Note: the PDK is modified. The flow below ran on IHP SG13G2 with a modified .lib file, in which the cells' delays, pin capacitances and power were randomly rescaled. The results are therefore not those of the original IHP SG13G2. The other PDK files (.lef, .gds, wire RC) are unchanged.

$ cat src/rtl/vai_regfile_pkg.sv
`default_nettype none
// ============================================================================
// Module      : vai_pkg
// Description : Shared opcodes, FSM state type and header field offsets for
//               the VAI register file.
// Revision    : 1.0 - initial release
// ============================================================================
package vai_pkg;

    localparam int OPC_W    = 4;
    localparam int OPC_LSB  = 0;
    localparam int ADDR_LSB = 4;

    localparam logic [OPC_W-1:0] OPC_READ  = 4'd0;
    localparam logic [OPC_W-1:0] OPC_WRITE = 4'd1;

    typedef enum logic [2:0] {
        ST_IDLE         = 3'd0,
        ST_GET_HEADER   = 3'd1,
        ST_GET_DATA     = 3'd2,
        ST_DRAIN        = 3'd3,
        ST_EXECUTE      = 3'd4,
        ST_SEND_HEADER  = 3'd5,
        ST_SEND_PAYLOAD = 3'd6
    } state_t;

    // The error flag always occupies the top bit of a beat.
    function automatic int errBit(input int dataW);
        return dataW - 1;
    endfunction

endpackage
`default_nettype wire

$ cat src/rtl/vai_regfile_if.sv
`default_nettype none
// ============================================================================
// Module      : vai_regfile_if
// Description : Framed VAI request/response stream pair (Valid/Accept/Start/Stop).
// Revision    : 1.0 - initial release
// ============================================================================
interface vai_regfile_if #(
    parameter int DATA_W = 16
) ();

    logic [DATA_W-1:0] Din;
    logic              DinValid;
    logic              DinStart;
    logic              DinStop;
    logic              DinAccept;
    logic [DATA_W-1:0] Dout;
    logic              DoutValid;
    logic              DoutStart;
    logic              DoutStop;
    logic              DoutAccept;

    modport master (
        output Din, DinValid, DinStart, DinStop,
        input  DinAccept,
        input  Dout, DoutValid, DoutStart, DoutStop,
        output DoutAccept
    );

    modport slave (
        input  Din, DinValid, DinStart, DinStop,
        output DinAccept,
        output Dout, DoutValid, DoutStart, DoutStop,
        input  DoutAccept
    );

endinterface
`default_nettype wire

$ cat src/rtl/vai_regfile_bank.sv
`default_nettype none
// ============================================================================
// Module      : vai_regfile_bank
// Description : Register storage with address range check, read-only masking
//               and parallel export of all register contents.
// Revision    : 1.0 - initial release
// ============================================================================
module vai_regfile_bank #(
    parameter int                  DATA_W   = 16,
    parameter int                  ADDR_W   = 4,
    parameter int                  NUM_REGS = 16,
    parameter logic [NUM_REGS-1:0] RO_MASK  = '0
) (
    input  logic                         Clk_i,
    input  logic                         Reset_i,
    input  logic [ADDR_W-1:0]            Addr_i,
    input  logic                         WrEn_i,
    input  logic [DATA_W-1:0]            WrData_i,
    output logic [DATA_W-1:0]            RdData_o,
    output logic                         AddrOk_o,
    output logic                         ReadOnly_o,
    output logic [NUM_REGS*DATA_W-1:0]   Regs_o
);

    logic [DATA_W-1:0] r_regs [NUM_REGS];

    // An address that matches no implemented register is out of range.
    always_comb begin
        RdData_o   = '0;
        AddrOk_o   = 1'b0;
        ReadOnly_o = 1'b0;
        for (int i = 0; i < NUM_REGS; i++) begin
            if (Addr_i == ADDR_W'(i)) begin
                RdData_o   = r_regs[i];
                AddrOk_o   = 1'b1;
                ReadOnly_o = RO_MASK[i];
            end
        end
    end

    always_ff @(posedge Clk_i or posedge Reset_i) begin
        if (Reset_i) begin
            for (int i = 0; i < NUM_REGS; i++) begin
                r_regs[i] <= '0;
            end
        end else if (WrEn_i && AddrOk_o && !ReadOnly_o) begin
            for (int i = 0; i < NUM_REGS; i++) begin
                if (Addr_i == ADDR_W'(i)) begin
                    r_regs[i] <= WrData_i;
                end
            end
        end
    end

    for (genvar gi = 0; gi < NUM_REGS; gi++) begin : g_pack
        assign Regs_o[gi*DATA_W +: DATA_W] = r_regs[gi];
    end

endmodule
`default_nettype wire

$ cat src/rtl/vai_regfile.sv
`default_nettype none
// ============================================================================
// Module      : vai_regfile
// Description : Bank of NUM_REGS registers read/written through framed VAI
//               request frames; every request yields a header+payload response.
// Revision    : 1.0 - initial release
// ============================================================================
module vai_regfile
    import vai_pkg::*;
#(
    parameter int                  DATA_W   = 16,
    parameter int                  ADDR_W   = 4,
    parameter int                  NUM_REGS = 16,
    parameter logic [NUM_REGS-1:0] RO_MASK  = '0
) (
    input  logic                       Clk_i,
    input  logic                       Reset_i,
    vai_regfile_if.slave               vai,
    output logic [NUM_REGS*DATA_W-1:0] Regs_o
);

    localparam int ERR_BIT = errBit(DATA_W);

    state_t            r_state;
    logic              r_dinAccept;
    logic              r_err;
    logic [DATA_W-1:0] r_hdr;
    logic [DATA_W-1:0] r_data;
    logic [DATA_W-1:0] r_dout;
    logic              r_doutValid;
    logic              r_doutStart;
    logic              r_doutStop;

    logic [OPC_W-1:0]  w_reqOpc;
    logic [OPC_W-1:0]  w_opc;
    logic              w_goodRead;
    logic              w_goodWrite;
    logic              w_isWrite;
    logic              w_inXfer;
    logic              w_outXfer;
    logic              w_addrOk;
    logic              w_readOnly;
    logic              w_execErr;
    logic              w_wrEn;
    logic [DATA_W-1:0] w_rdData;
    logic [DATA_W-1:0] w_respHdr;

    always_comb begin
        w_reqOpc    = vai.Din[OPC_LSB +: OPC_W];
        w_goodRead  = (w_reqOpc == OPC_READ)  &&  vai.DinStop;
        w_goodWrite = (w_reqOpc == OPC_WRITE) && !vai.DinStop;
        w_opc       = r_hdr[OPC_LSB +: OPC_W];
        w_isWrite   = (w_opc == OPC_WRITE);
        w_inXfer    = vai.DinValid && r_dinAccept;
        w_outXfer   = r_doutValid && vai.DoutAccept;
        w_execErr   = r_err || !w_addrOk || (w_isWrite && w_readOnly);
        w_wrEn      = (r_state == ST_EXECUTE) && w_isWrite && !r_err;
        w_respHdr   = r_hdr;
        w_respHdr[ERR_BIT] = w_execErr;
    end

    vai_regfile_bank #(
        .DATA_W   (DATA_W),
        .ADDR_W   (ADDR_W),
        .NUM_REGS (NUM_REGS),
        .RO_MASK  (RO_MASK)
    ) u_bank (
        .Clk_i      (Clk_i),
        .Reset_i    (Reset_i),
        .Addr_i     (r_hdr[ADDR_LSB +: ADDR_W]),
        .WrEn_i     (w_wrEn),
        .WrData_i   (r_data),
        .RdData_o   (w_rdData),
        .AddrOk_o   (w_addrOk),
        .ReadOnly_o (w_readOnly),
        .Regs_o     (Regs_o)
    );

    always_ff @(posedge Clk_i or posedge Reset_i) begin
        if (Reset_i) begin
            r_state     <= ST_IDLE;
            r_dinAccept <= 1'b0;
            r_err       <= 1'b0;
            r_hdr       <= '0;
            r_data      <= '0;
            r_dout      <= '0;
            r_doutValid <= 1'b0;
            r_doutStart <= 1'b0;
            r_doutStop  <= 1'b0;
        end else begin
            case (r_state)
                ST_IDLE: begin
                    r_state     <= ST_GET_HEADER;
                    r_dinAccept <= 1'b1;
                end
                // Beats without Start are silently dropped here.
                ST_GET_HEADER: begin
                    if (w_inXfer && vai.DinStart) begin
                        r_hdr <= vai.Din;
                        r_err <= !(w_goodRead || w_goodWrite);
                        if (w_goodWrite) begin
                            r_state <= ST_GET_DATA;
                        end else if (vai.DinStop) begin
                            r_state     <= ST_EXECUTE;
                            r_dinAccept <= 1'b0;
                        end else begin
                            r_state <= ST_DRAIN;
                        end
                    end
                end
                ST_GET_DATA: begin
                    if (w_inXfer) begin
                        r_data <= vai.Din;
                        if (vai.DinStart) begin
                            r_err <= 1'b1;
                        end
                        if (vai.DinStop) begin
                            r_state     <= ST_EXECUTE;
                            r_dinAccept <= 1'b0;
                        end else begin
                            r_state <= ST_DRAIN;
                        end
                    end
                end
                ST_DRAIN: begin
                    if (w_inXfer && vai.DinStop) begin
                        r_state     <= ST_EXECUTE;
                        r_dinAccept <= 1'b0;
                    end
                end
                // r_data is reused to hold the response payload.
                ST_EXECUTE: begin
                    r_dout      <= w_respHdr;
                    r_doutValid <= 1'b1;
                    r_doutStart <= 1'b1;
                    r_data      <= w_execErr ? '0 : (w_isWrite ? r_data : w_rdData);
                    r_state     <= ST_SEND_HEADER;
                end
                ST_SEND_HEADER: begin
                    if (w_outXfer) begin
                        r_dout      <= r_data;
                        r_doutStart <= 1'b0;
                        r_doutStop  <= 1'b1;
                        r_state     <= ST_SEND_PAYLOAD;
                    end
                end
                ST_SEND_PAYLOAD: begin
                    if (w_outXfer) begin
                        r_dout      <= '0;
                        r_doutValid <= 1'b0;
                        r_doutStop  <= 1'b0;
                        r_state     <= ST_GET_HEADER;
                        r_dinAccept <= 1'b1;
                    end
                end
                default: begin
                    r_state     <= ST_IDLE;
                    r_dinAccept <= 1'b0;
                end
            endcase
        end
    end

    assign vai.DinAccept = r_dinAccept;
    assign vai.Dout      = r_dout;
    assign vai.DoutValid = r_doutValid;
    assign vai.DoutStart = r_doutStart;
    assign vai.DoutStop  = r_doutStop;

endmodule
`default_nettype wire

$ cat src/flat_wrapper.sv
// flat-port wrapper written by rule: the top's interface ports become plain ports
module vai_regfile_flat import vai_pkg::*;
#(
    parameter int                  DATA_W   = 16,
    parameter int                  ADDR_W   = 4,
    parameter int                  NUM_REGS = 16,
    parameter logic [NUM_REGS-1:0] RO_MASK  = '0
)
  (Clk_i, Reset_i, Regs_o, vai_Din, vai_DinValid, vai_DinStart, vai_DinStop, vai_DinAccept, vai_Dout, vai_DoutValid, vai_DoutStart, vai_DoutStop, vai_DoutAccept);
  vai_regfile_if #(.DATA_W(DATA_W)) vai_i ();
  input  logic Clk_i;
  input  logic Reset_i;
  output logic [NUM_REGS*DATA_W-1:0] Regs_o;
  input wire logic [$bits(vai_i.Din)-1:0] vai_Din;
  input wire logic [$bits(vai_i.DinValid)-1:0] vai_DinValid;
  input wire logic [$bits(vai_i.DinStart)-1:0] vai_DinStart;
  input wire logic [$bits(vai_i.DinStop)-1:0] vai_DinStop;
  output wire logic [$bits(vai_i.DinAccept)-1:0] vai_DinAccept;
  output wire logic [$bits(vai_i.Dout)-1:0] vai_Dout;
  output wire logic [$bits(vai_i.DoutValid)-1:0] vai_DoutValid;
  output wire logic [$bits(vai_i.DoutStart)-1:0] vai_DoutStart;
  output wire logic [$bits(vai_i.DoutStop)-1:0] vai_DoutStop;
  input wire logic [$bits(vai_i.DoutAccept)-1:0] vai_DoutAccept;
  assign vai_i.Din = vai_Din;
  assign vai_i.DinValid = vai_DinValid;
  assign vai_i.DinStart = vai_DinStart;
  assign vai_i.DinStop = vai_DinStop;
  assign vai_DinAccept = vai_i.DinAccept;
  assign vai_Dout = vai_i.Dout;
  assign vai_DoutValid = vai_i.DoutValid;
  assign vai_DoutStart = vai_i.DoutStart;
  assign vai_DoutStop = vai_i.DoutStop;
  assign vai_i.DoutAccept = vai_DoutAccept;
  vai_regfile #(.DATA_W(DATA_W), .ADDR_W(ADDR_W), .NUM_REGS(NUM_REGS), .RO_MASK(RO_MASK)) u_core (.Clk_i(Clk_i), .Reset_i(Reset_i), .vai(vai_i), .Regs_o(Regs_o));
endmodule
$ cat config.mk
export PLATFORM = ihp-sg13g2
export DESIGN_NAME = vai_regfile_flat
export DESIGN_NICKNAME = d
export VERILOG_FILES = /design/src/rtl/vai_regfile_pkg.sv /design/src/rtl/vai_regfile_if.sv /design/src/rtl/vai_regfile_bank.sv /design/src/rtl/vai_regfile.sv /design/src/flat_wrapper.sv
export SDC_FILE = /design/constraint.sdc
export NUM_CORES = 1
export LEC_CHECK = 0
export ABC_AREA = 1
export BUFFER_PORTS_ARGS = -buffer_cell sg13g2_buf_2
export CAP_MARGIN = 20
export CELL_PAD_IN_SITES_DETAIL_PLACEMENT = 1
export CELL_PAD_IN_SITES_GLOBAL_PLACEMENT = 1
export CORE_ASPECT_RATIO = 0.75
export CORE_MARGIN = 18
export CORE_UTILIZATION = 45
export CTS_BUF_LIST = sg13g2_buf_8
export DETAILED_ROUTE_END_ITERATION = 8
export LIB_FILES = /design/modified/sg13g2_stdcell_typ_1p20V_25C.lib
export PLACE_DENSITY = 0.89
export SYNTH_ARGS = -nofsm -noshare
export SYNTH_HDL_FRONTEND = slang
export SYNTH_SLANG_ARGS = --single-unit
$ cat constraint.sdc
create_clock -name Clk_i -period 6.34 [get_ports Clk_i]
set_input_delay 1.268 -clock Clk_i [delete_from_list [all_inputs] [get_ports Clk_i]]
set_output_delay 1.268 -clock Clk_i [all_outputs]
set_load 0.05 [all_outputs]
$ cat ihp-sg13g2_excerpts/config.mk
# From ihp-sg13g2/config.mk (excerpt)
# The design's config.mk overrides what is set with ?=.
export DONT_USE_CELLS += \
sg13g2_lgcp_1 \
sg13g2_sighold \
sg13g2_slgcp_1 \
sg13g2_dfrbp_2
export CORE_MARGIN ?= 17.5
export PLACE_DENSITY ?= 0.65
export MIN_ROUTING_LAYER    ?= Metal2
export MAX_ROUTING_LAYER    ?= Metal5
$ cat ihp-sg13g2_excerpts/tech.lef
# From ihp-sg13g2/lef/sg13g2_tech.lef (excerpt)
LAYER Metal1
  TYPE ROUTING ;
  DIRECTION HORIZONTAL ;
  PITCH 0.42 ;
  WIDTH 0.16 ;
END Metal1
LAYER Metal2
  TYPE ROUTING ;
  DIRECTION VERTICAL ;
  PITCH 0.48 ;
  WIDTH 0.20 ;
END Metal2
LAYER Metal3
  TYPE ROUTING ;
  DIRECTION HORIZONTAL ;
  PITCH 0.42 ;
  WIDTH 0.20 ;
END Metal3
LAYER Metal4
  TYPE ROUTING ;
  DIRECTION VERTICAL ;
  PITCH 0.48 ;
  WIDTH 0.20 ;
END Metal4
LAYER Metal5
  TYPE ROUTING ;
  DIRECTION HORIZONTAL ;
  PITCH 0.42 ;
  WIDTH 0.20 ;
END Metal5
# From ihp-sg13g2/lef/sg13g2_stdcell.lef (excerpt)
SITE CoreSite
  CLASS CORE ;
  SIZE 0.48 BY 3.78 ;
END CoreSite
$ cat ihp-sg13g2_excerpts/setRC.tcl
# From ihp-sg13g2/setRC.tcl (excerpt)
# kohm/um and pF/um, for estimates until the routed wires are extracted.
set_layer_rc -layer Metal2 -resistance 2.53519E-03 -capacitance 1.69121E-04
set_layer_rc -layer Metal3 -resistance 1.54329E-03 -capacitance 1.82832E-04
set_layer_rc -layer Metal4 -resistance 6.31424E-04 -capacitance 1.66454E-04
set_layer_rc -layer Metal5 -resistance 6.84051E-04 -capacitance 8.57431E-05
set_wire_rc -signal -resistance 2.07259E-03 -capacitance 1.73072E-04
set_wire_rc -clock -resistance 2.48603E-03 -capacitance 1.44812E-04
$ cat ihp-sg13g2_excerpts/modified/cells.lib
/* Modified .lib (not the original IHP SG13G2 values) */
/* An excerpt, not the whole library; the values are the modified ones that the flow read. It holds,
   for a selection of cell families, the type with the most total area after synthesis (run 1). Some
   cells of the worst setup path after synthesis (run 1) are included. Delay tables are given for
   some arcs of that path, cut to the rows and columns near its slews and loads. Of an arc's
   conditions, only those that set its delay on the path are kept. The other tables are samples, cut
   to their first index points. Other cells, attributes and tables are omitted. */
/* /design/modified/sg13g2_stdcell_typ_1p20V_25C.lib (modified) */
library (sg13g2_stdcell_typ_1p20V_25C) {
  delay_model : table_lookup;
  capacitive_load_unit (1,pf);
  leakage_power_unit : "1pW";
  time_unit : "1ns";
  voltage_unit : "1V";
  input_threshold_pct_fall : 50;
  input_threshold_pct_rise : 50;
  nom_voltage : 1.2;
  output_threshold_pct_fall : 50;
  output_threshold_pct_rise : 50;
  slew_lower_threshold_pct_fall : 20;
  slew_lower_threshold_pct_rise : 20;
  slew_upper_threshold_pct_fall : 80;
  slew_upper_threshold_pct_rise : 80;
  power_lut_template (POWER_7x7ds1) {
    variable_1 : input_transition_time;
    variable_2 : total_output_net_capacitance;
  }
  lu_table_template (TIMING_DELAY_7x7ds1) {
    variable_1 : input_net_transition;
    variable_2 : total_output_net_capacitance;
  }
  power_lut_template (passive_POWER_7x1ds1) {
    variable_1 : input_transition_time;
  }
  cell (sg13g2_a21oi_1) {
    area : 9.072;
    cell_leakage_power : 156.833;
    pin (Y) {
      direction : "output";
      function : "!((A1*A2)+B1)";
      timing () {
        related_pin : "A1";
        timing_sense : negative_unate;
        timing_type : combinational;
        cell_rise (TIMING_DELAY_7x7ds1) {
          index_1 ("0.0186, 0.0966, 0.174");
          index_2 ("0.001, 0.0234");
          values ( \
            "0.050663, 0.192999", \
            "0.0784596, 0.228055", \
            "0.0936755, 0.257528" \
          );
        }
      }
      internal_power () {
        related_pin : "B1";
        rise_power (POWER_7x7ds1) {
          index_1 ("0.0186, 0.0966");
          index_2 ("0.001, 0.0234");
          values ( \
            "0.00224888, 0.00269757", \
            "0.00218927, 0.00244801" \
          );
        }
      }
    }
    pin (A1) {
      direction : "input";
      capacitance : 0.00244128;
    }
    pin (A2) {
      direction : "input";
      capacitance : 0.00247009;
    }
    pin (B1) {
      direction : "input";
      capacitance : 0.00233141;
    }
  }
  cell (sg13g2_and3_1) {
    area : 12.7008;
    cell_leakage_power : 382.788;
    pin (X) {
      direction : "output";
      function : "(A*B*C)";
      timing () {
        related_pin : "A";
        timing_sense : positive_unate;
        timing_type : combinational;
        cell_rise (TIMING_DELAY_7x7ds1) {
          index_1 ("0.0186, 0.0966, 0.174");
          index_2 ("0.001, 0.0234, 0.039");
          values ( \
            "0.148336, 0.273088, 0.345627", \
            "0.200805, 0.3264, 0.399414", \
            "0.239001, 0.367128, 0.440179" \
          );
        }
      }
    }
    pin (A) {
      direction : "input";
      capacitance : 0.00240893;
    }
    pin (B) {
      direction : "input";
      capacitance : 0.00238869;
    }
    pin (C) {
      direction : "input";
      capacitance : 0.00239636;
    }
  }
  cell (sg13g2_buf_2) {
    area : 9.072;
    pin (X) {
      direction : "output";
      function : "A";
      timing () {
        related_pin : "A";
        timing_sense : positive_unate;
        timing_type : combinational;
        cell_fall (TIMING_DELAY_7x7ds1) {
          index_1 ("0.0186, 0.0966, 0.174, 0.3294");
          index_2 ("0.001, 0.0468");
          values ( \
            "0.0787515, 0.158113", \
            "0.125554, 0.206592", \
            "0.156325, 0.23982", \
            "0.199736, 0.289369" \
          );
        }
      }
    }
    pin (A) {
      direction : "input";
      capacitance : 0.00235733;
    }
  }
  cell (sg13g2_buf_8) {
    area : 23.5872;
    cell_leakage_power : 1357.67;
    pin (X) {
      direction : "output";
      function : "A";
    }
    pin (A) {
      direction : "input";
      capacitance : 0.0077092;
    }
  }
  cell (sg13g2_dfrbpq_1) {
    area : 48.9888;
    cell_leakage_power : 816.826;
    pin (Q) {
      direction : "output";
      function : "IQ";
      timing () {
        related_pin : "CLK";
        timing_sense : non_unate;
        timing_type : rising_edge;
        cell_rise (TIMING_DELAY_7x7ds1) {
          index_1 ("0.0186, 0.0966");
          index_2 ("0.001, 0.0234, 0.039");
          values ( \
            "0.146933, 0.208263, 0.24898", \
            "0.18225, 0.24412, 0.284946" \
          );
        }
      }
    }
    pin (CLK) {
      direction : "input";
      capacitance : 0.00218805;
      internal_power () {
        rise_power (passive_POWER_7x1ds1) {
          index_1 ("0.0186, 0.0966");
          values ( \
            "0.00850604, 0.00820859" \
          );
        }
      }
    }
    pin (D) {
      direction : "input";
      capacitance : 0.0011215;
    }
    pin (RESET_B) {
      direction : "input";
      capacitance : 0.00401846;
    }
    ff (IQ,IQN) {
      clear : "RESET_B'";
      clocked_on : "CLK";
      next_state : "D";
    }
  }
  cell (sg13g2_inv_1) {
    area : 5.4432;
    cell_leakage_power : 97.0249;
    pin (Y) {
      direction : "output";
      function : "!(A)";
      timing () {
        related_pin : "A";
        timing_sense : negative_unate;
        timing_type : combinational;
        cell_rise (TIMING_DELAY_7x7ds1) {
          index_1 ("0.0186, 0.0966");
          index_2 ("0.001, 0.0234");
          values ( \
            "0.0207703, 0.0857459", \
            "0.0402317, 0.128653" \
          );
        }
      }
    }
    pin (A) {
      direction : "input";
      capacitance : 0.00226529;
    }
  }
  cell (sg13g2_mux2_1) {
    area : 18.144;
    cell_leakage_power : 416.313;
    pin (X) {
      direction : "output";
      function : "(!S*A0)+(S*A1)";
      timing () {
        related_pin : "S";
        timing_sense : negative_unate;
        timing_type : combinational;
        when : "(A0 * !A1)";
        cell_rise (TIMING_DELAY_7x7ds1) {
          index_1 ("0.0186, 0.0966, 0.174");
          index_2 ("0.001, 0.0234");
          values ( \
            "0.145608, 0.232853", \
            "0.187567, 0.274943", \
            "0.213662, 0.301005" \
          );
        }
      }
    }
    pin (A0) {
      direction : "input";
      capacitance : 0.00205761;
    }
    pin (A1) {
      direction : "input";
      capacitance : 0.00213461;
    }
    pin (S) {
      direction : "input";
      capacitance : 0.00373723;
    }
  }
  cell (sg13g2_nand2_1) {
    area : 7.2576;
    cell_leakage_power : 141.367;
    pin (Y) {
      direction : "output";
      function : "!(A*B)";
      timing () {
        related_pin : "A";
        timing_sense : negative_unate;
        timing_type : combinational;
        cell_fall (TIMING_DELAY_7x7ds1) {
          index_1 ("0.0186, 0.0966");
          index_2 ("0.001, 0.0234");
          values ( \
            "0.0470329, 0.193662", \
            "0.0825727, 0.258334" \
          );
        }
      }
    }
    pin (A) {
      direction : "input";
      capacitance : 0.00225103;
    }
    pin (B) {
      direction : "input";
      capacitance : 0.00232293;
    }
  }
  cell (sg13g2_nor2_1) {
    area : 7.2576;
    cell_leakage_power : 198.187;
    pin (Y) {
      direction : "output";
      function : "!(A+B)";
      internal_power () {
        related_pin : "B";
        rise_power (POWER_7x7ds1) {
          index_1 ("0.0186, 0.0966, 0.174");
          index_2 ("0.001, 0.0234, 0.039");
          values ( \
            "0.00124528, 0.00147819, 0.00147959", \
            "0.00119877, 0.00133699, 0.00135679", \
            "0.00128468, 0.00132466, 0.00133527" \
          );
        }
      }
    }
    pin (A) {
      direction : "input";
      capacitance : 0.0022501;
    }
    pin (B) {
      direction : "input";
      capacitance : 0.0021601;
    }
  }
  cell (sg13g2_nor2b_1) {
    area : 9.072;
    pin (Y) {
      direction : "output";
      function : "!(A+!B_N)";
      timing () {
        related_pin : "B_N";
        timing_sense : positive_unate;
        timing_type : combinational;
        cell_rise (TIMING_DELAY_7x7ds1) {
          index_1 ("0.0186, 0.0966, 0.174");
          index_2 ("0.001, 0.0234");
          values ( \
            "0.0769229, 0.217423", \
            "0.112809, 0.253574", \
            "0.135878, 0.276837" \
          );
        }
      }
    }
    pin (A) {
      direction : "input";
      capacitance : 0.00216338;
    }
    pin (B_N) {
      direction : "input";
      capacitance : 0.00167679;
    }
  }
  cell (sg13g2_xnor2_1) {
    area : 14.5152;
    cell_leakage_power : 309.68;
    pin (Y) {
      direction : "output";
      function : "!(A^B)";
      timing () {
        related_pin : "A";
        timing_sense : non_unate;
        timing_type : combinational;
        cell_rise (TIMING_DELAY_7x7ds1) {
          index_1 ("0.0186, 0.0966");
          index_2 ("0.001, 0.0234");
          values ( \
            "0.0473246, 0.162181", \
            "0.0712859, 0.190167" \
          );
        }
      }
    }
    pin (A) {
      direction : "input";
      capacitance : 0.00567801;
    }
    pin (B) {
      direction : "input";
      capacitance : 0.00513919;
    }
  }
}
Results with the modified .lib:
Word-level counts from Yosys, hierarchy flattened
Index checks and enable logic that the tools add are counted.

cells by class
  $mul = 0
  muxes and demuxes = 62
  reductions and logical operators = 50
  magnitude comparators = 0
  div/mod/pow operators = 0
  shift operators = 0
  equal/unequal tests = 31
  add/subtract/negate cells = 0
  bitwise gates (word level) = 1

operator list
  cell                                                             count
  16-bit two-way mux                                               21
  16-bit one-hot mux with 3 select lines                           1
  2-bit AND reduction                                              19
  4-bit == test, second input constant                             8
  16-bit one-hot mux with 2 select lines                           1
  1-bit two-way mux                                                26
  3-bit two-way mux                                                7
  3-bit one-hot mux with 7 select lines                            1
  4-bit by 3-bit == test with 1-bit output, second input constant  4
  4-bit by 1-bit == test with 1-bit output, second input constant  3
  2-bit by 1-bit != test with 1-bit output, second input constant  5
  2-bit nonzero test                                               5
  3-bit == test, second input constant                             3
  1-bit logical AND                                                9
  3-bit AND reduction                                              3
  4-bit by 2-bit == test with 1-bit output, second input constant  2
  4-bit logical NOT                                                2
  1-bit one-hot mux with 2 select lines                            4
  3-bit by 2-bit == test with 1-bit output, second input constant  2
  1-bit one-hot mux with 6 select lines                            1
  6-bit AND reduction                                              1
  5-bit AND reduction                                              1
  1-bit logical NOT                                                4
  2-bit != test, second input constant                             2
  8 further kinds                                                  9

storage, ports and cells
  output and inout bits = 276
  bits in latches = 0
  word-level logic and storage cells = 169
  input bits = 22
  ROM bits = 0
  RAM bits = 0
  register bits after elaboration = 311
  memories = 0

Depth between registers and ports, before layout
Gate-level depths: netlist (run 1).

  depth in word-level cells = 21
  gate-level depth with buffers = 14
  mapped depth without buffers = 11

Modules after synthesis
A second synthesis (run 1) with hierarchy kept.

second synthesis, totals
  cells, all modules = 1,902
  area total of the unflattened synthesis = 29,008.0 um2

by module, submodules not included
  module            area an instance (um2)  instances  cells an instance
  vai_regfile_bank  23,625.3                1          1,535
  vai_regfile       5,382.7                 1          367

Least setup slack after synthesis (run 1)
No wires, ideal clock.

  path type = in2reg
  from = input vai_DinValid
  to = register u_core.r_hdr[0]
  library setup time = 0.113 ns
  path buffers = 1
  stages = 5
  arrival = 2.038 ns
  setup slack = 4.189 ns
  cell sequence = nor2b_1 > nor2b_1 > nand2_1 > buf_2 > mux2_1

on the way
  cells in the longest elaborated chain, start to end = 3

RTL lines
  item                                  RTL line            RTL
  start: declaration                    flat_wrapper.sv:15  input wire logic [$bits(vai_i.DinValid)-1:0] vai_DinValid;
  1-bit logical AND                     vai_regfile.sv:54   w_inXfer = vai.DinValid && r_dinAccept;
  1-bit logical AND                     vai_regfile.sv:98   if (w_inXfer && vai.DinStart) begin
  2-bit AND reduction (no source line)  --
  end signal: assignment                vai_regfile.sv:99   r_hdr <= vai.Din;
  end: declaration                      vai_regfile.sv:27   logic [DATA_W-1:0] r_hdr;

Every way passes these cells.
A chain may end at the register's enable or synchronous reset.

Use of the excerpt's cells after synthesis (run 1)
cells by type
  library cell      count  total area (um2)
  dfrbpq_1          311    15,235.5
  nor2_1            461    3,345.8
  a21oi_1           312    2,830.5
  nor2b_1           191    1,732.8
  inv_1             197    1,072.3
  buf_8             31     731.2
  nand2_1           78     566.1
  buf_2             38     344.7
  mux2_1            8      145.2
  xnor2_1           1      14.5
  and3_1            1      12.7
  other types (14)  250    2,434.3
  total             1,879  28,465.5

Worst setup path after synthesis (run 1), arc by arc
No wires, ideal clock.

launch
  path type = in2reg
  input arrival = 1.2680 ns

arcs
  library cell  pins      edge in and out  input transition (ns)  fanout  output load (pF)  arc delay (ns)
  nor2b_1       B_N -> Y  rise -> rise     0.0000                 3       0.0064            0.1023
  nor2b_1       B_N -> Y  rise -> rise     0.0808                 3       0.0062            0.1382
  nand2_1       A -> Y    rise -> fall     0.0750                 4       0.0117            0.1531
  buf_2         A -> X    fall -> fall     0.1438                 10      0.0306            0.1978
  mux2_1        S -> X    fall -> rise     0.0793                 1       0.0011            0.1787

at the end point
  arrival = 2.0380 ns
  required time = 6.2275 ns
  setup slack = 4.1894 ns

Results with the modified .lib:
==> reports/metrics.cfg, run 1 <==
[setup_path]
path_cells = buf_2, inv_1, buf_1, buf_1, buf_1, buf_1, buf_1
crit_path_frequent_cell = buf_1
critPathLaunchType = primary input
critPathArrivalTime_ps = 3000
crit_required_ps = 6550
cp_slowest_cell = buf_1
crit_path_end_kind = async pin
cp_max_fo = 8
critPathKind = primary input to async pin
crit_path_max_incr_delay_ps = 350

[global_routing]
antenna_found_initial = 0
grt_overflow_total = 0
grt_pass1_vias = 15000
grt_usage = 0.140
grt_pass1_wl_mm = 129
grt_max_degree = 9

[flow_run]
drv_cap = 0

[power_and_ir_drop]
p_per_area_mw_per_mm2 = 128
leakagePower_nw = 3070
finalPower_mw = 4.13
combPwrFrac = 0.250
p_seq_frac = 0.558
p_clk_frac = 0.192
vdd_drop_max_v = 0.00267
p_int_mw = 2.75
p_sw_frac = 0.333
p_switching_mw = 1.37

[floorplanning]
die_area_mm2 = 0.0829
die_height_um = 254
rows = 57
nWellTaps = 0
start_util = 0.456
design.core.area_mm2 = 0.0625
dieWidth_um = 326
io_pins = 298

[cts]
clk_pin_slew_ps = 40
cts_made_buffers = 48
clockBufferDepth = 3
clkLatencyLatePin_ps = 400
cts_tree = built
cts_root_buf = buf_8
cts_resized = 0
clock-sinks = 311
cts_setup_buffers = 0
cts_hold_buf = 0
h-tree-depth = 3

[timing]
fin_crit_ps = 2790
whs_ps = 276
finalCritPeriodShare = 0.440
finalSetupViolCount = 0
finalSetupTns_ps = 0
finalMaxSlewViolations = 0
drv_fanout = 0
worst_pin_slew_ps = 524
rsz0062_at_grt = no
clock.fmax_ghz = 0.358
hold_violations = 0
fin_ws_ps = 3550
clock-skew-final_ps = 26.7
slew_headroom = 0.791

[place]
routabilityCongestion = 0.597
dp_cells = 2255
port_buffers = 297
dp_slack_ps = 3120
place_area_mm2 = 0.0310
place_hpwl_mm = 73.7

[finish]
areaGrowthSynthToFinish_pct = 13.1
nNetsFinal = 2327
design_area_mm2 = 0.0322
drive_gt1_frac = 0.165
instances_no_fill = 2305
diodes = 0
fill_cells = 4415
post-route-util = 0.516

[routing]
top_layer = Metal5
vias_per_cell = 6.42
drtAntennaViolNets = 0
vias = 14800
wl_metal2_mm = 42.5
drt_first_pass_iters = 5
drc = 0
routed-wl-metal4_mm = 3.73
avgRoutedWirePerCell_um = 39.2
drt_iter0_markers = 1059
metal3_length_mm = 44.1
wl_mm = 90.4

[synth]
synth_warnings = 1
synth_cells = 1879
synth-seq-area-share = 0.535
avgSynthCellArea_um2 = 15.1
ys.flop_type = dfrbpq_1
yosysUniqueCellTypes = 25
synth_nets = 1901
synth-seq-cells = 311
synthesis.area_mm2 = 0.0285

[worst_hold_path]
hold_path_class = flip-flop to flip-flop

[status]
status = completed

==> Yosys cell counts, types with 9 or more instances <==
master	number	area [µm²]
nor2b_1	191	1730
nand2_1	78	566
a22oi_1	17	184
buf_4	11	160
a21oi_2	9	131
buf_8	31	731
nor2_1	461	3350
inv_1	197	1070
nor2_2	12	131
dfrbpq_1	311	15200
a21oi_1	312	2830
buf_1	57	414
buf_2	38	345
nor3_1	126	1140
==> critical path: cells and delay by family <==
family                 cells  cell delay (ps)
buffers and inverters      7             1730
==> state kept, by name, summed over array words and instances, names as in the netlist <==
signal and cells:
u_core.r_data 16, u_core.vai.DinAccept 1, u_core.r_hdr 15, u_core.u_bank.Regs_o 256, u_core.r_state 3, u_core.vai.DoutValid 1
u_core.vai.Dout 16, u_core.r_err 1, u_core.vai.DoutStop 1, u_core.vai.DoutStart 1
==> final timing paths <==
kind | start | to | slack [ps] | depth (start not counted)
setup reg to reg | u_core.r_state[2] | u_core.u_bank.Regs_o[234] | 3620 | 15
setup / recovery | Reset_i | u_core.u_bank.Regs_o[130] | 3550 | 7
max in group Clk_i | u_core.r_state[2] | u_core.u_bank.Regs_o[234] | 3620 | 15
hold reg to reg | u_core.vai.Dout[2] | u_core.vai.Dout[2] | 280 | 2
hold / removal | u_core.vai.Dout[2] | u_core.vai.Dout[2] | 280 | 2
min in group asynchronous | Reset_i | u_core.u_bank.Regs_o[39] | 1190 | 2
==> area by class of cell <==
type,count,area [µm²],area share
Clock buffer,49,1160,0.0359
Inverter,201,1110,0.0345
Sequential cell,311,15200,0.473
Clock inverter,1,5.44,0.000169
Timing Repair Buffer,514,4270,0.133
Multi-Input combinational cell,1229,10400,0.324
==> routing by layer <==
| metal | vias to the layer above | GRT usage |
|---|---|---|
| Metal3 | 447 | 0.242 |
| Metal4 | 11 | 0.00350 |
| Metal5 | - | 0 |
| Metal2 | 7302 | 0.322 |
| Metal1 | 7035 | - |
==> logic make-up after synthesis <==
logic type,count (synthesis),share of synthesized area
multiplexers,8,0.00510
flip-flops,311,0.535
XOR/XNOR,1,0.000510
AO/OA/AOI/OAI,338,0.111
buffers and inverters,339,0.0986
AND/OR/NAND/NOR,882,0.250
==> placed cells by master, fill, tap and decap left out, types with 3 or more instances in the layout <==
cell and n:
a21oi_1 312, a21oi_2 9, a22oi_1 17, buf_1 217, buf_2 297, buf_8 49
dfrbpq_1 311, inv_1 198, inv_4 3, mux2_1 8, nand2_1 78, nor2_1 461
nor2_2 12, nor2b_1 191, nor3_1 126, nor3_2 8
==> power by group through the flow <==
stage                     clock (mW)  sequential, mW  combinational, mW
after floorplan                    0            2.41              0.448
after global placement             0            2.32              0.962
after detailed placement           0            2.32              0.998
after CTS                      0.778            2.30               1.01
after global routing           0.849            2.31               1.12
final                          0.793            2.30               1.03
Power figures use the tool's default switching activity.
==> inputs of run 2 (changes only) <==
--- a/config.mk
+++ b/config.mk
@@ -12,11 +12,11 @@
 export CELL_PAD_IN_SITES_GLOBAL_PLACEMENT = 1
 export CORE_ASPECT_RATIO = 0.75
 export CORE_MARGIN = 18
-export CORE_UTILIZATION = 45
+export CORE_UTILIZATION = 41
 export CTS_BUF_LIST = sg13g2_buf_8
 export DETAILED_ROUTE_END_ITERATION = 8
 export LIB_FILES = /design/modified/sg13g2_stdcell_typ_1p20V_25C.lib
-export PLACE_DENSITY = 0.89
+export PLACE_DENSITY = 0.86
 export SYNTH_ARGS = -nofsm -noshare
 export SYNTH_HDL_FRONTEND = slang
 export SYNTH_SLANG_ARGS = --single-unit
==> constraint.sdc (replaced) <==
create_clock -name Clk_i -period 2.35 [get_ports Clk_i]
set_input_delay 0.47 -clock Clk_i [delete_from_list [all_inputs] [get_ports Clk_i]]
set_output_delay 0.47 -clock Clk_i [all_outputs]
set_load 0.05 [all_outputs]
Results with the modified .lib:
==> run 2 against run 1 <==
Net effect: worst setup slack lost 3400 ps; highest routed layer unchanged; clock power increased to 2.7 times the previous value; design area increased by 1.3%; largest power group unchanged; utilization fell by 4.2 points; die area up 8.5%.
==> reports/metrics.cfg, run 2 (synthesized netlist as in run 1, its figures left out) <==
[place]
place_area_mm2 = 0.0315
place_hpwl_mm = 76.9
port_buffers = 297
dp_slack_ps = 279
routabilityCongestion = 0.574
dp_cells = 2301

[floorplanning]
nWellTaps = 0
design.core.area_mm2 = 0.0689
die_height_um = 264
io_pins = 298
rows = 60
start_util = 0.413
die_area_mm2 = 0.0899
dieWidth_um = 340

[cts]
clkLatencyLatePin_ps = 400
cts_root_buf = buf_8
cts_setup_buffers = 0
cts_hold_buf = 0
cts_made_buffers = 48
cts_resized = 0
h-tree-depth = 3
clock-sinks = 311
clk_pin_slew_ps = 40
cts_tree = built
clockBufferDepth = 3

[timing]
fin_ws_ps = 196
rsz0062_at_grt = no
clock-skew-final_ps = 20.5
finalSetupTns_ps = 0
drv_fanout = 0
finalCritPeriodShare = 0.916
finalSetupViolCount = 0
slew_headroom = 0.792
worst_pin_slew_ps = 522
hold_violations = 0
finalMaxSlewViolations = 0
fin_crit_ps = 2150
clock.fmax_ghz = 0.464

[setup_path]
critPathKind = flip-flop to flip-flop
crit_end = u_core.u_bank.Regs_o[78]
crit_path_end_kind = flip-flop
path_cells = inv_4, nor2_2, inv_2, nor2_2, nand2b_2, nor2_2, inv_4, buf_1, buf_1, nor2_2, buf_2, buf_1, nor2_1, a21oi_1
r2r-start = u_core.r_state[2]
worstRegToRegCells = 14
crit_path_max_incr_delay_ps = 290
critPathArrivalTime_ps = 2420
critPathLaunchType = flip-flop
crit_required_ps = 2620
r2r_end = u_core.u_bank.Regs_o[78]
r2r_slack_ps = 200
cp_slowest_cell = buf_1
cp-startpoint = u_core.r_state[2]
crit_path_frequent_cell = nor2_2
cp_max_fo = 8

[worst_hold_path]
hold_path_class = flip-flop to flip-flop
hold_depth = 2

[routing]
wl_mm = 93.8
wl_metal2_mm = 44.3
metal3_length_mm = 44.8
drt_first_pass_iters = 5
drc = 0
drtAntennaViolNets = 0
avgRoutedWirePerCell_um = 39.9
vias_per_cell = 6.31
drt_iter0_markers = 1104
top_layer = Metal5
vias = 14800
routed-wl-metal4_mm = 4.46

[flow_run]
drv_cap = 0

[status]
status = completed

[global_routing]
antenna_found_initial = 0
grt_usage = 0.133
grt_pass1_wl_mm = 132
grt_max_degree = 9
grt_overflow_total = 0
grt_pass1_vias = 15100

[finish]
mostFrequentLayoutCell = nor2_1
instances_no_fill = 2351
largest_reg_flops = 256
fill_cells = 4960
mostFrequentLayoutCells = nor2_1 (461), a21oi_1 (312), dfrbpq_1 (311)
nNetsFinal = 2373
drive_gt1_frac = 0.169
areaGrowthSynthToFinish_pct = 14.6
diodes = 0
design_area_mm2 = 0.0326

[power_and_ir_drop]
leakagePower_nw = 3690
vdd_drop_max_v = 0.00494
p_per_area_mw_per_mm2 = 344

run 2: layout make-up:
type                    instances  area [µm²]  area share
inverters                     201        1120      0.0343
flip-flops and latches        311       15200       0.467
clock inverters                 1        5.44    0.000167
repair buffers                560        4690       0.144
clock buffers                  49        1160      0.0354
multi-input cells            1229       10400       0.319
run 2: per-layer routing:
metal | track usage | vias to the layer above
Metal5 | 0.000491 | -
Metal4 | 0.00547 | 13
Metal3 | 0.227 | 532
Metal2 | 0.310 | 7159
Metal1 | - | 7137
run 2: worst max-delay path, delay by kind of cell, from the launching register on:
family	cells	cell delay, ps
buffers and inverters	7	1080
AND/OR/NAND/NOR	6	630
flip-flops	1	230
AO/OA/AOI/OAI	1	80
run 2: worst min-delay path by stage:
| stage | from | endpoint | slack [ps] |
|---|---|---|---|
| detailed placement | u_core.vai.Dout[6] | u_core.vai.Dout[6] | 270 |
| global route | vai_Din[1] | u_core.r_hdr[1] | 280 |
| finish | u_core.vai.Dout[5] | u_core.vai.Dout[5] | 280 |
| floorplan | u_core.r_hdr[1] | u_core.r_hdr[1] | 260 |
| CTS | u_core.vai.Dout[6] | u_core.vai.Dout[6] | 280 |
| global placement | u_core.vai.Dout[8] | u_core.vai.Dout[8] | 270 |
run 2: stage by stage:
step                 util  power [mW]  hold slack, ps
floorplan               -        7.64             260
global placement    0.457        8.91             268
detailed placement  0.457        9.05             273
CTS                 0.474        11.1             284
global route        0.474        11.6             280
finish              0.474        11.2             281
run 2: where the power goes:
part           switching [mW]  internal, mW
combinational            2.32         0.555
sequential              0.217          5.97
clock                    1.23         0.918
